`config.mk`:
```
export PLATFORM = ihp-sg13g2
export DESIGN_NAME = flow_ctrl_multi
export DESIGN_NICKNAME = d
export VERILOG_FILES = /design/src/rtl/flow_ctrl_multi_pkg.sv /design/src/rtl/flow_ctrl_ch.sv /design/src/rtl/flow_ctrl_multi.sv
export SDC_FILE = /design/constraint.sdc
export NUM_CORES = 1
export LEC_CHECK = 0
export ABC_CLOCK_PERIOD_IN_PS = 4800
export BUFFER_PORTS_ARGS = -buffer_cell sg13g2_buf_1
export CAP_MARGIN = 5
export CORE_UTILIZATION = 50
export CTS_CLUSTER_DIAMETER = 150
export DETAILED_ROUTE_END_ITERATION = 7
export HOLD_SLACK_MARGIN = 0.06
export PLACE_DENSITY = 0.75
export REMOVE_ABC_BUFFERS = 1
export SYNTH_ARGS = -nofsm -noshare
export SYNTH_HDL_FRONTEND = slang
export SYNTH_SLANG_ARGS = --single-unit
```
`constraint.sdc`:
```
create_clock -name clk -period 4.8 [get_ports clk]
set_input_delay 0.48 -clock clk [delete_from_list [all_inputs] [get_ports clk]]
set_output_delay 0.48 -clock clk [all_outputs]
set_load 0.005 [all_outputs]
```
`src/rtl/flow_ctrl_multi_pkg.sv`:
```
// flow_ctrl_multi_pkg: shared definitions for the multi-channel FIFO flow controller.
//   ch_state_e      one-hot per-channel FSM state encoding (6 bits)
//   ERR_CNT_W/MAX   width and saturation value of the error-entry counter
//   occ_* helpers   occupancy threshold checks used by every channel
package flow_ctrl_multi_pkg;

  typedef enum logic [5:0] {
    ST_INIT    = 6'b000001,
    ST_IDLE    = 6'b000010,
    ST_ACTIVE  = 6'b000100,
    ST_PAUSE   = 6'b001000,
    ST_ERROR   = 6'b010000,
    ST_RECOVER = 6'b100000
  } ch_state_e;

  localparam int unsigned ERR_CNT_W   = 8;
  localparam logic [7:0]  ERR_CNT_MAX = 8'hFF;

  // Anything at or beyond DEPTH counts as full (overflowed counters included).
  function automatic logic occ_full(input int unsigned occ, input int unsigned depth);
    return occ >= depth;
  endfunction

  function automatic logic occ_almost_full(input int unsigned occ, input int unsigned af_th);
    return occ >= af_th;
  endfunction

  function automatic logic occ_almost_empty(input int unsigned occ, input int unsigned ae_th);
    return occ <= ae_th;
  endfunction

endpackage

```
`src/rtl/flow_ctrl_ch.sv`:
```
// flow_ctrl_ch: supervisor FSM for one FIFO channel (INIT/IDLE/ACTIVE/PAUSE/ERROR/RECOVER).
//   clk, reset        clock, synchronous active-high reset
//   i_iniciar         start request (level)
//   i_en              channel enable; low forces INIT
//   i_clear_error     leaves ERROR towards RECOVER
//   i_occ             FIFO word count
//   o_continuar/o_pausa/o_error_full/o_idle  registered Moore outputs
//   o_stall           registered: channel is in PAUSE, ERROR or RECOVER
//   o_enter_err_c     combinational: channel enters ERROR at the next edge
module flow_ctrl_ch
  import flow_ctrl_multi_pkg::*;
#(
  parameter int unsigned CNT_W = 5,
  parameter int unsigned DEPTH = 16,
  parameter int unsigned AF_TH = 12,
  parameter int unsigned AE_TH = 4
) (
  input  logic             clk,
  input  logic             reset,
  input  logic             i_iniciar,
  input  logic             i_en,
  input  logic             i_clear_error,
  input  logic [CNT_W-1:0] i_occ,
  output logic             o_continuar,
  output logic             o_pausa,
  output logic             o_error_full,
  output logic             o_idle,
  output logic             o_stall,
  output logic             o_enter_err_c
);

  ch_state_e r_state;
  ch_state_e w_next;
  logic      w_full;
  logic      w_af;
  logic      w_ae;
  logic      w_empty;

  assign w_full  = occ_full(32'(i_occ), DEPTH);
  assign w_af    = occ_almost_full(32'(i_occ), AF_TH);
  assign w_ae    = occ_almost_empty(32'(i_occ), AE_TH);
  assign w_empty = (i_occ == '0);

  // Next-state rules; disable outranks everything except reset.
  always_comb begin
    w_next = r_state;
    if (!i_en) begin
      w_next = ST_INIT;
    end else begin
      unique case (r_state)
        ST_INIT:    w_next = i_iniciar ? ST_IDLE : ST_INIT;
        ST_IDLE:    w_next = w_full ? ST_ERROR : (!w_empty ? ST_ACTIVE : ST_IDLE);
        ST_ACTIVE: begin
          if (w_full)       w_next = ST_ERROR;
          else if (w_af)    w_next = ST_PAUSE;
          else if (w_empty) w_next = ST_IDLE;
          else              w_next = ST_ACTIVE;
        end
        ST_PAUSE:   w_next = w_full ? ST_ERROR : (w_ae ? ST_ACTIVE : ST_PAUSE);
        ST_ERROR:   w_next = i_clear_error ? ST_RECOVER : ST_ERROR;
        ST_RECOVER: w_next = ST_IDLE;
        default:    w_next = ST_INIT;
      endcase
    end
  end

  assign o_enter_err_c = (w_next == ST_ERROR) && (r_state != ST_ERROR);

  // State and outputs registered together so outputs track the state register.
  always_ff @(posedge clk) begin
    if (reset) begin
      r_state      <= ST_INIT;
      o_continuar  <= 1'b0;
      o_pausa      <= 1'b0;
      o_error_full <= 1'b0;
      o_idle       <= 1'b0;
      o_stall      <= 1'b0;
    end else begin
      r_state      <= w_next;
      o_continuar  <= (w_next == ST_ACTIVE);
      o_pausa      <= (w_next == ST_PAUSE) || (w_next == ST_RECOVER);
      o_error_full <= (w_next == ST_ERROR);
      o_idle       <= (w_next == ST_IDLE);
      o_stall      <= (w_next == ST_PAUSE) || (w_next == ST_ERROR) || (w_next == ST_RECOVER);
    end
  end

endmodule

```
`src/rtl/flow_ctrl_multi.sv`:
```
// flow_ctrl_multi: NUM_CH independent FIFO flow supervisors plus global status.
//   clk, reset      clock, synchronous active-high reset
//   iniciar         start request, ch_en per-channel enable, clear_error error acknowledge
//   occupancy       packed per-channel word counts, channel i at [i*CNT_W +: CNT_W]
//   continuar/pausa/error_full/idle  per-channel flow status
//   any_error       OR of error_full; all_idle AND of idle over enabled channels
//   err_cnt         saturating count of ERROR entries
module flow_ctrl_multi
  import flow_ctrl_multi_pkg::*;
#(
  parameter int unsigned NUM_CH    = 4,
  parameter int unsigned DEPTH     = 16,
  parameter int unsigned CNT_W     = 5,
  parameter int unsigned AF_TH     = 12,
  parameter int unsigned AE_TH     = 4,
  parameter int unsigned PAUSE_ALL = 0
) (
  input  logic                    clk,
  input  logic                    reset,
  input  logic                    iniciar,
  input  logic [NUM_CH-1:0]       ch_en,
  input  logic                    clear_error,
  input  logic [NUM_CH*CNT_W-1:0] occupancy,
  output logic [NUM_CH-1:0]       continuar,
  output logic [NUM_CH-1:0]       pausa,
  output logic [NUM_CH-1:0]       error_full,
  output logic [NUM_CH-1:0]       idle,
  output logic                    any_error,
  output logic                    all_idle,
  output logic [ERR_CNT_W-1:0]    err_cnt
);

  localparam int unsigned SUM_W = 16;

  logic [NUM_CH-1:0]    w_cont;
  logic [NUM_CH-1:0]    w_paus;
  logic [NUM_CH-1:0]    w_err;
  logic [NUM_CH-1:0]    w_idle;
  logic [NUM_CH-1:0]    w_stall;
  logic [NUM_CH-1:0]    w_enter;
  logic [NUM_CH-1:0]    w_live;
  logic                 w_glob;
  logic [SUM_W-1:0]     w_n_enter;
  logic [SUM_W-1:0]     w_sum;
  logic [ERR_CNT_W-1:0] r_err_cnt;

  for (genvar g = 0; g < NUM_CH; g++) begin : g_ch
    flow_ctrl_ch #(
      .CNT_W (CNT_W),
      .DEPTH (DEPTH),
      .AF_TH (AF_TH),
      .AE_TH (AE_TH)
    ) u_ch (
      .clk           (clk),
      .reset         (reset),
      .i_iniciar     (iniciar),
      .i_en          (ch_en[g]),
      .i_clear_error (clear_error),
      .i_occ         (occupancy[g*CNT_W +: CNT_W]),
      .o_continuar   (w_cont[g]),
      .o_pausa       (w_paus[g]),
      .o_error_full  (w_err[g]),
      .o_idle        (w_idle[g]),
      .o_stall       (w_stall[g]),
      .o_enter_err_c (w_enter[g])
    );
  end

  // Number of channels entering ERROR at the coming edge.
  always_comb begin
    w_n_enter = '0;
    for (int unsigned i = 0; i < NUM_CH; i++) begin
      w_n_enter = w_n_enter + SUM_W'(w_enter[i]);
    end
  end

  assign w_sum = SUM_W'(r_err_cnt) + w_n_enter;

  // Saturating error-entry counter.
  always_ff @(posedge clk) begin
    if (reset) begin
      r_err_cnt <= '0;
    end else if (w_sum > SUM_W'(ERR_CNT_MAX)) begin
      r_err_cnt <= ERR_CNT_MAX;
    end else begin
      r_err_cnt <= w_sum[ERR_CNT_W-1:0];
    end
  end

  // Global pause: channels still in INIT keep all outputs low.
  assign w_live     = w_cont | w_paus | w_err | w_idle;
  assign w_glob     = (PAUSE_ALL != 0) && (|(w_stall & ch_en));
  assign pausa      = w_paus | (w_live & {NUM_CH{w_glob}});
  assign continuar  = w_cont & ~{NUM_CH{w_glob}};
  assign error_full = w_err;
  assign idle       = w_idle;
  assign any_error  = |w_err;
  assign all_idle   = &(w_idle | ~ch_en);
  assign err_cnt    = r_err_cnt;

endmodule

```
After elaboration in Yosys (flattened, before gate mapping) --
Index checks and enable logic that the tools add are counted.
Operators by class: reduce and logical (&&, ||, !) cells 14, muxes and demuxes 35, add/sub/neg operators 4, bitwise logic cells 2, $lt $le $gt $ge 13, equal/unequal tests 48
Operators with widths (number):
- case mux 6 bit (6 select lines) | 4
- 2-to-1 mux 6 bit | 20
- equality test 6 x 2 -> 1 bit (second input constant) | 8
- equality test 6 x 3 -> 1 bit (second input constant) | 8
- equality test 6 x 4 -> 1 bit (second input constant) | 8
- equality test 6 x 5 -> 1 bit (second input constant) | 8
- equality test 6 bit (second input constant) | 8
- equality test 6 x 1 -> 1 bit (second input constant) | 4
- inequality test 6 x 5 -> 1 bit (second input constant) | 4
- >= comparator 5 x 4 -> 1 bit (second input constant) | 4
- >= comparator 5 bit (second input constant) | 4
- less-or-equal comparator 5 x 3 -> 1 bit (second input constant) | 4
- logical NOT 5 bit | 4
- 2-to-1 mux 4 bit | 4
- 2-to-1 mux 3 bit | 4
- adder 8 x 4 -> 9 bit | 1
- greater-than comparator 9 x 8 -> 1 bit (second input constant) | 1
- 2-to-1 mux 8 bit | 1
- 2-to-1 mux 5 bit | 1
- adder 3 x 1 -> 4 bit | 1
- logical AND 1 bit | 4
- logical OR 1 bit | 4
- inverter 4 bit | 1
- OR 4 bit | 1
- other kinds (5) | 5
Word-level totals: output and inout bits 26, logic and storage cells 137, flip-flop bits (word level) 48, input bits 28

Longest topological paths before layout --
Gate-level depths: netlist of run 1.
depth after elaboration 14, mapped depth 10, gate-level depth less buffers 8

Cells and area by module --
A second synthesis of run 1 with hierarchy kept.
Second synthesis, totals: cell total of the unflattened synthesis 362, area total of the unflattened synthesis 5107.4 sq um
Modules (own cells, without submodules):
- flow_ctrl_ch at g_ch[1].u_ch ... | area an instance 999.7 sq um, cells an instance 73, times used 3, seq. area each 391.9 sq um
- flow_ctrl_multi | area an instance 1123.1 sq um, cells an instance 79, times used 1, seq. area each 391.9 sq um
- flow_ctrl_ch at g_ch[0].u_ch | area an instance 985.2 sq um, cells an instance 64, times used 1, seq. area each 391.9 sq um

Least setup slack after synthesis of run 1 --
No wires, ideal clock.
kind flip-flop to flip-flop, start register g_ch[0].u_ch.r_state[1], end register r_err_cnt[6] (netlist: err_cnt[6]), stages on the path, launching flop included 11, data arrival time 1444 ps, path buffers 2, setup time 138 ps, required time 4662 ps, setup slack 3217 ps, clock period less this slack 1583 ps, cell sequence dfrbpq_1 xor2_1 mux2_1 nand4_1 buf_1 o21ai_1 nand4_1 nand4_1 buf_8 nand4_1 a221oi_1
On the way: cells in the longest elaborated chain, start to end 11, elaborated cells between the ends (all ways) 17, classes of those cells add/sub: 4; order compare: 1; eq/ne: 8; mux: 3; reduce/logical: 1
RTL lines:
- start, declared | line flow_ctrl_ch.sv:32 | ch_state_e r_state;
- start signal, assigned | line flow_ctrl_ch.sv:79 | r_state <= w_next;
- equality test 6 bit, or another cell as far along | line flow_ctrl_ch.sv:50 | unique case (r_state)
- case mux 6 bit (6 select lines) | line flow_ctrl_ch.sv:50
- 2-to-1 mux 6 bit | line flow_ctrl_ch.sv:47 | if (!i_en) begin
- equality test 6 x 5 -> 1 bit | line flow_ctrl_ch.sv:67 | assign o_enter_err_c = (w_next == ST_ERROR) && (r_state != ST_ERROR);
- logical AND 1 bit (*) | line flow_ctrl_ch.sv:67
- adder 1 x 1 -> 2 bit (*) | line flow_ctrl_multi.sv:73 | w_n_enter = w_n_enter + SUM_W'(w_enter[i]);
- adder 2 x 1 -> 3 bit (*) | line flow_ctrl_multi.sv:73
- adder 3 x 1 -> 4 bit (*) | line flow_ctrl_multi.sv:73
- adder 8 x 4 -> 9 bit (*) | line flow_ctrl_multi.sv:77 | assign w_sum = SUM_W'(r_err_cnt) + w_n_enter;
- greater-than comparator 9 x 8 -> 1 bit | line flow_ctrl_multi.sv:83 | end else if (w_sum > SUM_W'(ERR_CNT_MAX)) begin
- 2-to-1 mux 8 bit (*) | line flow_ctrl_multi.sv:83
- end signal, assigned | line flow_ctrl_multi.sv:86 | r_err_cnt <= w_sum[ERR_CNT_W-1:0];
- end, declared | line flow_ctrl_multi.sv:45 | logic [ERR_CNT_W-1:0] r_err_cnt;
Mark *: on every way between the ends. The rest lies on a longest branch, timed or not. A chain may end at the register's enable or synchronous reset.

Final worst setup path of run 1 --
start register g_ch[0].u_ch.r_state[4], end register r_err_cnt[6] (netlist: err_cnt[6])
Same word-level chain as after synthesis.

==> results of run 1 <==
==> layout make-up <==
type                    count  area [µm²]  share of cell area
repair buffers             60         435              0.0887
clock buffers               9         131              0.0266
multi-input cells         230        2210               0.450
tie cells                  36         261              0.0532
clock inverters             4        21.8             0.00443
flip-flops and latches     36        1760               0.359
inverters                  16        87.1              0.0177
==> registers in the layout, indices dropped and copies added (netlist names) <==
signal,count
g_ch.u_ch.r_state,24
err_cnt,8
g_ch.u_ch.o_pausa,4
==> critical path, stage by stage, from the launching register on <==
cell	delay (ps)
dfrbpq_1	210
nor3_1	240
nand4_1	430
o21ai_1	270
nand4_1	150
nand4_1	130
buf_1	150
nand4_1	140
a221oi_1	170
==> cells by family after synthesis <==
group / count (synthesis)
flops: 36
simple gates: 165
compound gates: 54
other cells: 1
buf+inv: 38
mux: 3
xor+xnor: 8
==> worst paths after layout <==
path / slack [ps] / endpoint / startpoint
worst min-delay path: 330 / err_cnt[3] / err_cnt[3]
worst max-delay path: 2770 / err_cnt[6] / g_ch[0].u_ch.r_state[4]
worst min register to register: 330 / err_cnt[3] / err_cnt[3]
worst max register to register: 2770 / err_cnt[6] / g_ch[0].u_ch.r_state[4]
==> power breakdown <==
group / total, mW / internal [mW] / switching (mW)
logic: 0.0356 / 0.0136 / 0.0220
registers: 0.406 / 0.404 / 0.00189
clock network: 0.144 / 0.0712 / 0.0728
==> cell usage in the layout (no fill, tap or decap), types with 4 or more instances in the layout <==
cell / netlist / final
inv_1: 16 / 20
buf_4: 0 / 9
nor3_1: 17 / 17
nor2_1: 41 / 41
buf_1: 19 / 60
a21oi_1: 25 / 25
a22oi_1: 4 / 4
or4_1: 6 / 6
and2_1: 6 / 6
nor2b_1: 10 / 10
nand2b_1: 6 / 6
nand3b_1: 5 / 5
nor4_1: 8 / 8
tiehi: 1 / 36
o21ai_1: 17 / 17
nand4_1: 10 / 10
xnor2_1: 5 / 5
a21o_1: 4 / 4
nand2_1: 20 / 20
nand3_1: 16 / 16
or2_1: 13 / 13
dfrbpq_1: 36 / 36
==> per-layer routing <==
layer	vias up	track usage	share of wire
Metal1	1218	-	-
Metal2	960	0.191	0.55
Metal3	51	0.100	0.42
Metal5	-	0	0
Metal4	0	0	0.029
==> metrics by stage <==
stage / util / hold slack, ps / cells / setup slack (ps)
floorplan: - / 295 / 318 / 3060
global placement: 0.572 / 313 / 378 / 2790
detailed placement: 0.572 / 322 / 378 / 2720
CTS: 0.590 / 333 / 391 / 2790
global route: 0.590 / 364 / 391 / 2540
finish: 0.590 / 331 / 391 / 2770
==> results by group, run 1 <==
Timing
  • Final setup vio count: 0
  • Worst slew pin tran: 410 ps
  • Final period utilization: 0.423
  • Hold Fails Final Rpt: 0
  • Slew Limit Fails: 0
  • Pins over their fanout limit: 0
  • Fmax: 493 MHz
  • Total negative slack: 0 ps
  • Setup Skew: 4.26 ps
  • Final min period: 2030 ps
  • RSZ-0062 raised after global routing: no
  • Max-slew headroom: 0.837

Logic synthesis
  • Yosys top cell by area: dfrbpq_1
  • Primary FF master, synth: dfrbpq_1
  • Synth area leaders: dfrbpq_1 41%, nor2_1 7.0%, a21oi_1 5.3%
  • Register area share after synthesis: 0.414
  • Synthesized instance count: 305
  • Compound-gate portion of the synthesized area: 0.125
  • YS warnings: 1
  • Post-synth top area share: 0.414
  • Most common library cells after synthesis: 41 x nor2_1, 36 x dfrbpq_1, 25 x a21oi_1, 20 x nand2_1, 19 x buf_1
  • Multiplexer share of the synthesized area: 0.0132
  • Count leader, synth: nor2_1
  • Post-synthesis xor/xnor area fraction: 0.0272
  • Main combinational cell family by area after synthesis: simple AND/OR/NAND/NOR gates
  • Seq cells post-synth: 36
  • Avg Inst Size Synth: 14.0 µm²
  • Simple-Gate Fraction of Synth Area: 0.353
  • Synth cell types: 32
  • Mapped cell area: 4260 µm²

Die
  • Core area: 8320 µm²
  • Full die area: 16,200 µm²
  • Width of the die: 127 µm
  • IO Pins: 54
  • Row count: 24
  • Die height: 127 µm
  • Tap cells: 0
  • Initial core utilization: 0.512

Worst setup path
  • CP max FO: 8
  • Type of origin of the critical path: flop
  • Register-to-Register Path Depth: 8
  • Worst Setup End Kind: flop
  • Worst Setup Path Type: reg -> reg
  • WP data required: 4880 ps
  • CP arrival: 2110 ps

Route
  • DR iter-0 viols: 132
  • Metal2 WL: 4.28 mm
  • Vias: 2,229
  • TritonRoute pass-1 iters: 4
  • DRT antenna net count: 0
  • # DRC: 0
  • Metal3 wire len: 3.25 mm
  • Post-DR wirelength/cell: 19.8 µm
  • Vias/cell: 5.70
  • Drt total wl: 7.75 mm
  • DR WL Metal4: 221 µm

Final layout
  • Fillers: 457
  • P&R area growth vs syn: 15.2%
  • Share of cells above drive strength 1: 0.0307
  • Ant diodes: 0
  • Nets: 417
  • Design Area, Final: 4910 µm²

Global route
  • First-pass GRT wire length: 12.7 mm
  • Largest net degree at the start of global routing: 9
  • Initial antenna violation count: 0
  • Vias in the first global route: 2,185
  • Total track usage: 0.0700
  • GRT overflow: 0

Place
  • Dpl hpwl: 6.33 mm
  • Post-DP Area: 4760 µm²
  • Port Buffer Count: 53
  • GPL Wtd Cong: 0.499

Pwr
  • Maximum vdd drop: 1.08 mV
  • Power Dens Cells: 119 nW/µm²
  • Tot Pwr: 0.586 mW
  • Leak: 231 nW

Clock network
  • CTS buffer count: 9
  • Setup bufs post-CTS: 0
  • CTS tree: done
  • Worst-path clk slew: 40 ps
  • Clock latency on the worst-skew pair: 230 ps
  • Post-cts gate resize count: 0
  • Clk sink count: 36
  • Hold bufs inserted after CTS: 0
  • H-tree levels: 3
  • Maximum buffer depth of the clock tree: 2
  • Clk root buf: buf_4

Worst hold path
  • Hold Path Depth: 2
  • Type of the most critical hold path: reg -> reg

Flow run
  • Maxcap violations: 0

Status
  • Status: completed
Power figures use the tool's default switching activity.
==> run 2, diff against run 1 <==
- ABC_AREA: not set -> 1
- ABC_CLOCK_PERIOD_IN_PS: 4800 -> 2000
- PLACE_DENSITY: 0.75 -> 0.76
- clock period: 4.8 -> 2 ns (I/O delays scaled with it)
==> results by group, run 2 <==
Global route
  • First-pass GRT wire length: 11.9 mm (was 12.7 mm)
  • Total track usage: 0.0679 (was 0.0700)
  • Largest net degree at the start of global routing: 9 (unchanged)
  • Initial antenna violation count: 0 (unchanged)
  • GRT overflow: 0 (unchanged)
  • Vias in the first global route: 2,025 (was 2,185)

Logic synthesis
  • Simple-Gate Fraction of Synth Area: 0.333 (was 0.353)
  • Register area share after synthesis: 0.435 (was 0.414)
  • Post-synthesis xor/xnor area fraction: 0.0215 (was 0.0272)
  • Avg Inst Size Synth: 13.0 µm² (was 14.0 µm²)
  • Count leader, synth: inv_1 (was nor2_1)
  • Synth area leaders: dfrbpq_1 44%, inv_1 7.8%, nor2_1 7.7% (was dfrbpq_1 41%, nor2_1 7.0%, a21oi_1 5.3%)
  • Seq cells post-synth: 36 (unchanged)
  • YS warnings: 1 (unchanged)
  • Synth cell types: 29 (was 32)
  • Main combinational cell family by area after synthesis: simple AND/OR/NAND/NOR gates (unchanged)
  • Mapped cell area: 4050 µm² (was 4260 µm²)
  • Most common library cells after synthesis: 58 x inv_1, 43 x nor2_1, 36 x dfrbpq_1, 21 x nand2_1, 21 x nand3_1 (was 41 x nor2_1, 36 x dfrbpq_1, 25 x a21oi_1, 20 x nand2_1, 19 x buf_1)
  • Yosys top cell by area: dfrbpq_1 (unchanged)
  • Compound-gate portion of the synthesized area: 0.0971 (was 0.125)
  • Multiplexer share of the synthesized area: 0 (was 0.0132)
  • Primary FF master, synth: dfrbpq_1 (unchanged)
  • Synthesized instance count: 311 (was 305)
  • Post-synth top area share: 0.435 (was 0.414)

Pwr
  • Tot Pwr: 1.38 mW (was 0.586 mW)
  • Maximum vdd drop: 2.08 mV (was 1.08 mV)
  • Power Dens Cells: 286 nW/µm² (was 119 nW/µm²)
  • Leak: 201 nW (was 231 nW)

Route
  • # DRC: 0 (unchanged)
  • Drt total wl: 7.46 mm (was 7.75 mm)
  • Post-DR wirelength/cell: 18.3 µm (was 19.8 µm)
  • Vias: 2,071 (was 2,229)
  • DRT antenna net count: 0 (unchanged)
  • Metal2 WL: 4.15 mm (was 4.28 mm)
  • Metal3 wire len: 3.11 mm (was 3.25 mm)
  • TritonRoute pass-1 iters: 4 (unchanged)
  • DR iter-0 viols: 83 (was 132)
  • Vias/cell: 5.09 (was 5.70)
  • DR WL Metal4: 200 µm (was 221 µm)

Die
  • Die height: 125 µm (was 127 µm)
  • Width of the die: 125 µm (was 127 µm)
  • Tap cells: 0 (unchanged)
  • Full die area: 15,600 µm² (was 16,200 µm²)
  • Row count: 23 (was 24)
  • Initial core utilization: 0.519 (was 0.512)
  • Core area: 7800 µm² (was 8320 µm²)
  • IO Pins: 54 (unchanged)

Timing
  • Worst slew pin tran: 218 ps (was 410 ps)
  • Pins over their fanout limit: 0 (unchanged)
  • Final min period: 1860 ps (was 2030 ps)
  • Final period utilization: 0.929 (was 0.423)
  • Hold Fails Final Rpt: 0 (unchanged)
  • Fmax: 538 MHz (was 493 MHz)
  • Hold WS: 229 ps (was 331 ps)
  • Max-slew headroom: 0.913 (was 0.837)
  • Slew Limit Fails: 0 (unchanged)
  • Final setup margin: 142 ps (was 2770 ps)
  • Setup Skew: 4.70 ps (was 4.26 ps)
  • Final setup vio count: 0 (unchanged)

Worst setup path
  • Worst path bufs/invs: 4 (was 1)
  • CP max FO: 4 (was 8)
  • Worst Setup Path Type: reg -> reg (unchanged)
  • Slowest stage cell, crit path: dfrbpq_1 (was nand4_1)
  • Type of origin of the critical path: flop (unchanged)
  • WP data required: 2100 ps (was 4880 ps)
  • Sequence of cells on the critical path: inv_1 > nor2_1 > nand3_1 > nand2_2 > nor2_1 > inv_2 > nand3_1 > inv_2 > a21oi_1 > xnor2_1 > nor2b_2 > nor2b_2 > nor4_2 > nand4_1 > buf_2 > a21oi_1 (was nor3_1 > nand4_1 > o21ai_1 > nand4_1 > nand4_1 > buf_1 > nand4_1 > a221oi_1)
  • Largest stage delay, worst path: 210 ps (was 430 ps)
  • Worst Setup End Kind: flop (unchanged)
  • CP arrival: 1950 ps (was 2110 ps)
  • CP top delay family: simple AND/OR/NAND/NOR gates (unchanged)

Final layout
  • Max FFs per register: 24 (unchanged)
  • Share of cells above drive strength 1: 0.0835 (was 0.0307)
  • P&R area growth vs syn: 19.2% (was 15.2%)
  • Ant diodes: 0 (unchanged)
  • Most frequent cells in the layout: 64 x buf_1, 62 x inv_1, 40 x nor2_1, 36 x dfrbpq_1, 36 x tiehi (was 60 x buf_1, 41 x nor2_1, 36 x dfrbpq_1, 36 x tiehi, 25 x a21oi_1)
  • Largest Register: g_ch.u_ch.r_state (unchanged)
  • Nets: 433 (was 417)
  • Util after Layout: 0.619 (was 0.590)
  • Commonest non-fill, non-tap cell in the layout: buf_1 (unchanged)

Clock network
  • Clk root buf: buf_4 (unchanged)
  • Clk sink count: 36 (unchanged)
  • CTS tree: done (unchanged)
  • H-tree levels: 3 (unchanged)
  • Clock latency on the worst-skew pair: 220 ps (was 230 ps)
  • Worst-path clk slew: 40 ps (about the same)
  • Maximum buffer depth of the clock tree: 2 (unchanged)
  • CTS buffer count: 9 (unchanged)

Flow run
  • Maxcap violations: 0 (unchanged)

Place
  • GPL Wtd Cong: 0.501 (was 0.499)
  • Setup Slack @ Placement: 84.3 ps (was 2720 ps)
  • Dpl hpwl: 6.11 mm (was 6.33 mm)
  • Port Buffer Count: 53 (unchanged)

Status
  • Status: completed (unchanged)

Worst hold path
  • Type of the most critical hold path: in -> reg (was reg -> reg)
[run 2: cell count changes in the layout (fill, tap and decap cells not counted), sizes merged, moves of 6 or more]
cell	previous run	this run
inv	20	64
or2	13	2
nor2	41	50
a21oi	26	19
and2	6	0
or4	6	0
[run 2: logic make-up (layout without fill, tap and decap cells)]
family / after synthesis / count (layout)
buffers and inverters: 77 / 138
other: 1 / 36
AO/OA/AOI/OAI: 40 / 40
flip-flops: 36 / 36
XOR/XNOR: 6 / 6
AND/OR/NAND/NOR: 151 / 151
[run 2: path summary, 6_finish.rpt]
kind | start | endpoint | slack, ps | cells after the start
max | g_ch[2].u_ch.r_state[1] | err_cnt[3] | 140 | 16
min | occupancy[14] | g_ch[2].u_ch.r_state[4] | 230 | 3
min reg2reg | err_cnt[7] | err_cnt[6] | 340 | 2
max reg2reg | g_ch[2].u_ch.r_state[1] | err_cnt[3] | 140 | 16
[run 2: where the power goes]
part	internal, mW	total [mW]	switching (mW)
Combinational	0.0248	0.0752	0.0504
Clock	0.171	0.332	0.161
Sequential	0.971	0.975	0.00351
[run 2: timing repair]
| action | 4_1_cts | 5_1_grt |
|---|---|---|
| resized for setup | 0 | 4 |
| endpoints found under the setup margin | 0 | 8 |
| setup buffers | 0 | 11 |
| endpoints found under the hold margin | 0 | 0 |
| hold buffers | 0 | 0 |
[run 2: stage by stage]
stage	TNS (ps)	instances	cell area (µm²)
5_1_grt	-49.1	407	4830
3_3_place_gp	0	383	4580
6_report	0	407	4830
2_1_floorplan	0	329	4180
3_5_place_dp	0	383	4580
4_1_cts	0	396	4730
[run 2: area by class of cell]
class / instances / area, µm²
clock inverter: 4 / 21.8
inverter: 60 / 330
tie: 36 / 261
fill: 444 / 2970
timing repair buffer: 65 / 474
multi-input combinational: 197 / 1850
sequential: 36 / 1760
clock buffer: 9 / 131
[run 2: worst min-delay path: cells and delay by family]
kind / cells / cell delay [ps]
buffers and inverters: 1 / 100
and+or+nand+nor: 1 / 40
AOI/OAI and AO/OA: 1 / 90
[run 2: per-layer routing]
metal,GRT usage,share of wire,vias to the layer above
Metal1,-,-,1174
Metal4,0,0.027,2
Metal5,0,0.00080,-
Metal2,0.181,0.56,846
Metal3,0.100,0.42,49
==> run 3, diff against run 2 <==
- CORE_ASPECT_RATIO: not set -> 2
==> results by group, run 3 (synthesis results as in run 2) <==
Status
  • Status: completed (unchanged)

Clock network
  • Maximum buffer depth of the clock tree: 2 (unchanged)
  • CTS tree: done (unchanged)
  • Worst-path clk slew: 40 ps (about the same)
  • H-tree levels: 3 (unchanged)
  • Clk sink count: 36 (unchanged)
  • CTS buffer count: 9 (unchanged)
  • Clock latency on the worst-skew pair: 220 ps (about the same)
  • Hold bufs inserted after CTS: 0 (unchanged)
  • Clk root buf: buf_4 (unchanged)

Global route
  • First-pass GRT wire length: 12.1 mm (was 11.9 mm)
  • GRT overflow: 0 (unchanged)
  • Vias in the first global route: 2,003 (was 2,025)
  • Initial antenna violation count: 0 (unchanged)
  • Total track usage: 0.0716 (was 0.0679)
  • Largest net degree at the start of global routing: 9 (unchanged)

Route
  • # DRC: 0 (unchanged)
  • Post-DR wirelength/cell: 18.9 µm (was 18.3 µm)
  • TritonRoute pass-1 iters: 4 (unchanged)
  • Vias/cell: 5.13 (was 5.09)
  • DRT antenna net count: 0 (unchanged)
  • Drt total wl: 7.63 mm (was 7.46 mm)
  • DR iter-0 viols: 144 (was 83)
  • Vias: 2,068 (was 2,071)

Pwr
  • Power Dens Cells: 289 nW/µm² (was 286 nW/µm²)
  • Leak: 202 nW (was 201 nW)
  • Sw frac: 0.160 (was 0.156)
  • Clock power share: 0.244 (was 0.240)
  • Maximum vdd drop: 1.93 mV (was 2.08 mV)
  • Gate power share: 0.054 (about the same)
  • Sequential power share: 0.702 (was 0.705)
  • Switching pwr: 0.222 mW (was 0.215 mW)
  • Internal Power: 1.17 mW (about the same)

Timing
  • Fmax: 552 MHz (was 538 MHz)
  • Max-slew headroom: 0.913 (about the same)
  • Pins over their fanout limit: 0 (unchanged)
  • Setup Skew: 5.43 ps (was 4.70 ps)
  • Final setup vio count: 0 (unchanged)
  • Worst slew pin tran: 218 ps (about the same)
  • Final min period: 1810 ps (was 1860 ps)
  • Slew Limit Fails: 0 (unchanged)
  • Hold Fails Final Rpt: 0 (unchanged)
  • Final setup margin: 187 ps (was 142 ps)
  • Final period utilization: 0.906 (was 0.929)

Worst setup path
  • CP most frequent cell: nor2_2
  • Sequence of cells on the critical path: nor2_2 > nand3_1 > nand3_1 > nand4_1 > inv_1 > a21oi_1 > xnor2_1 > nor2b_2 > nor2b_2 > nor2_2 > nand3_1 > nor2_2 > nand2_2 > nor2_2 > nor2_1 (was inv_1 > nor2_1 > nand3_1 > nand2_2 > nor2_1 > inv_2 > nand3_1 > inv_2 > a21oi_1 > xnor2_1 > nor2b_2 > nor2b_2 > nor4_2 > nand4_1 > buf_2 > a21oi_1)
  • Largest stage delay, worst path: 210 ps (about the same)
  • Slowest stage cell, crit path: dfrbpq_1 (unchanged)
  • Type of origin of the critical path: flop (unchanged)
  • CP arrival: 1920 ps (was 1950 ps)
  • CP max FO: 4 (unchanged)
  • WP data required: 2110 ps (was 2100 ps)
  • Worst Setup Path Type: reg -> reg (unchanged)
  • Worst Setup End Kind: flop (unchanged)
  • CP top delay family: simple AND/OR/NAND/NOR gates (unchanged)
  • Worst path bufs/invs: 1 (was 4)

Die
  • Width of the die: 98.7 µm (was 125 µm)
  • Die height: 162 µm (was 125 µm)
  • Tap cells: 0 (unchanged)
  • IO Pins: 54 (unchanged)
  • Core area: 7900 µm² (was 7800 µm²)
  • Initial core utilization: 0.513 (was 0.519)
  • Row count: 33 (was 23)
  • Full die area: 16,000 µm² (was 15,600 µm²)

Place
  • Port Buffer Count: 53 (unchanged)
  • Setup Slack @ Placement: 23.1 ps (was 84.3 ps)
  • GPL Wtd Cong: 0.488 (was 0.501)
  • Dpl hpwl: 6.40 mm (was 6.11 mm)

Final layout
  • Util after Layout: 0.609 (was 0.619)
  • Nets: 429 (was 433)
  • Commonest non-fill, non-tap cell in the layout: inv_1 (was buf_1)
  • Ant diodes: 0 (unchanged)
  • Most frequent cells in the layout: 62 x inv_1, 60 x buf_1, 39 x nor2_1, 36 x dfrbpq_1, 36 x tiehi (was 64 x buf_1, 62 x inv_1, 40 x nor2_1, 36 x dfrbpq_1, 36 x tiehi)
  • Share of cells above drive strength 1: 0.0868 (was 0.0835)
  • Largest Register: g_ch.u_ch.r_state (unchanged)
  • P&R area growth vs syn: 18.7% (was 19.2%)
  • Max FFs per register: 24 (unchanged)

Worst hold path
  • Type of the most critical hold path: in -> reg (unchanged)

Flow run
  • Maxcap violations: 0 (unchanged)
[run 3: cell count changes in the layout (fill, tap and decap cells not counted), sizes merged]
cell  change
buf       -4
[run 3: cell type report]
class	instances	area [µm²]
inverters	60	330
clock buffers	9	131
multi-input cells	197	1850
tie cells	36	261
fillers	486	3090
repair buffers	61	450
flip-flops and latches	36	1760
clock inverters	4	21.8
[run 3: path summary, 6_finish.rpt]
kind	startpoint	end	slack [ps]	cells past startpoint
worst max-delay path	g_ch[0].u_ch.r_state[5]	err_cnt[6]	190	15
worst min-delay path	reset	err_cnt[0]	180	2
worst max register to register	g_ch[0].u_ch.r_state[5]	err_cnt[6]	190	15
worst min register to register	err_cnt[7]	err_cnt[7]	350	2
[run 3: timing repair]
item / in CTS / in global routing
gates resized for setup: 0 / 5
setup buffers: 1 / 6
setup endpoints to repair: 1 / 8
pin swaps: 0 / 4
[run 3: routing by layer]
layer	wire length, µm	track usage	up-vias
Metal1	-	-	1165
Metal2	4870	0.222	848
Metal3	2330	0.0784	55
Metal4	426	0.00300	0
Metal5	0	0	-
[run 3: power groups by stage]
stage | Sequential [mW] | Combinational [mW] | Clock, mW
floorplan | 0.985 | 0.0426 | 0
finish | 0.974 | 0.0751 | 0.339
global placement | 0.986 | 0.0724 | 0
detailed placement | 0.986 | 0.0739 | 0
global route | 0.974 | 0.0878 | 0.383
CTS | 0.974 | 0.0742 | 0.351
[run 3: metrics by stage]
step	instance area [µm²]	std cells	power [mW]	setup TNS (ps)	hold WS [ps]
finish	4810	403	1.39	0	182
floorplan	4180	329	1.03	0	253
detailed placement	4580	383	1.06	0	340
global route	4810	403	1.44	-14.3	172
CTS	4740	397	1.40	0	172
global placement	4580	383	1.06	0	332
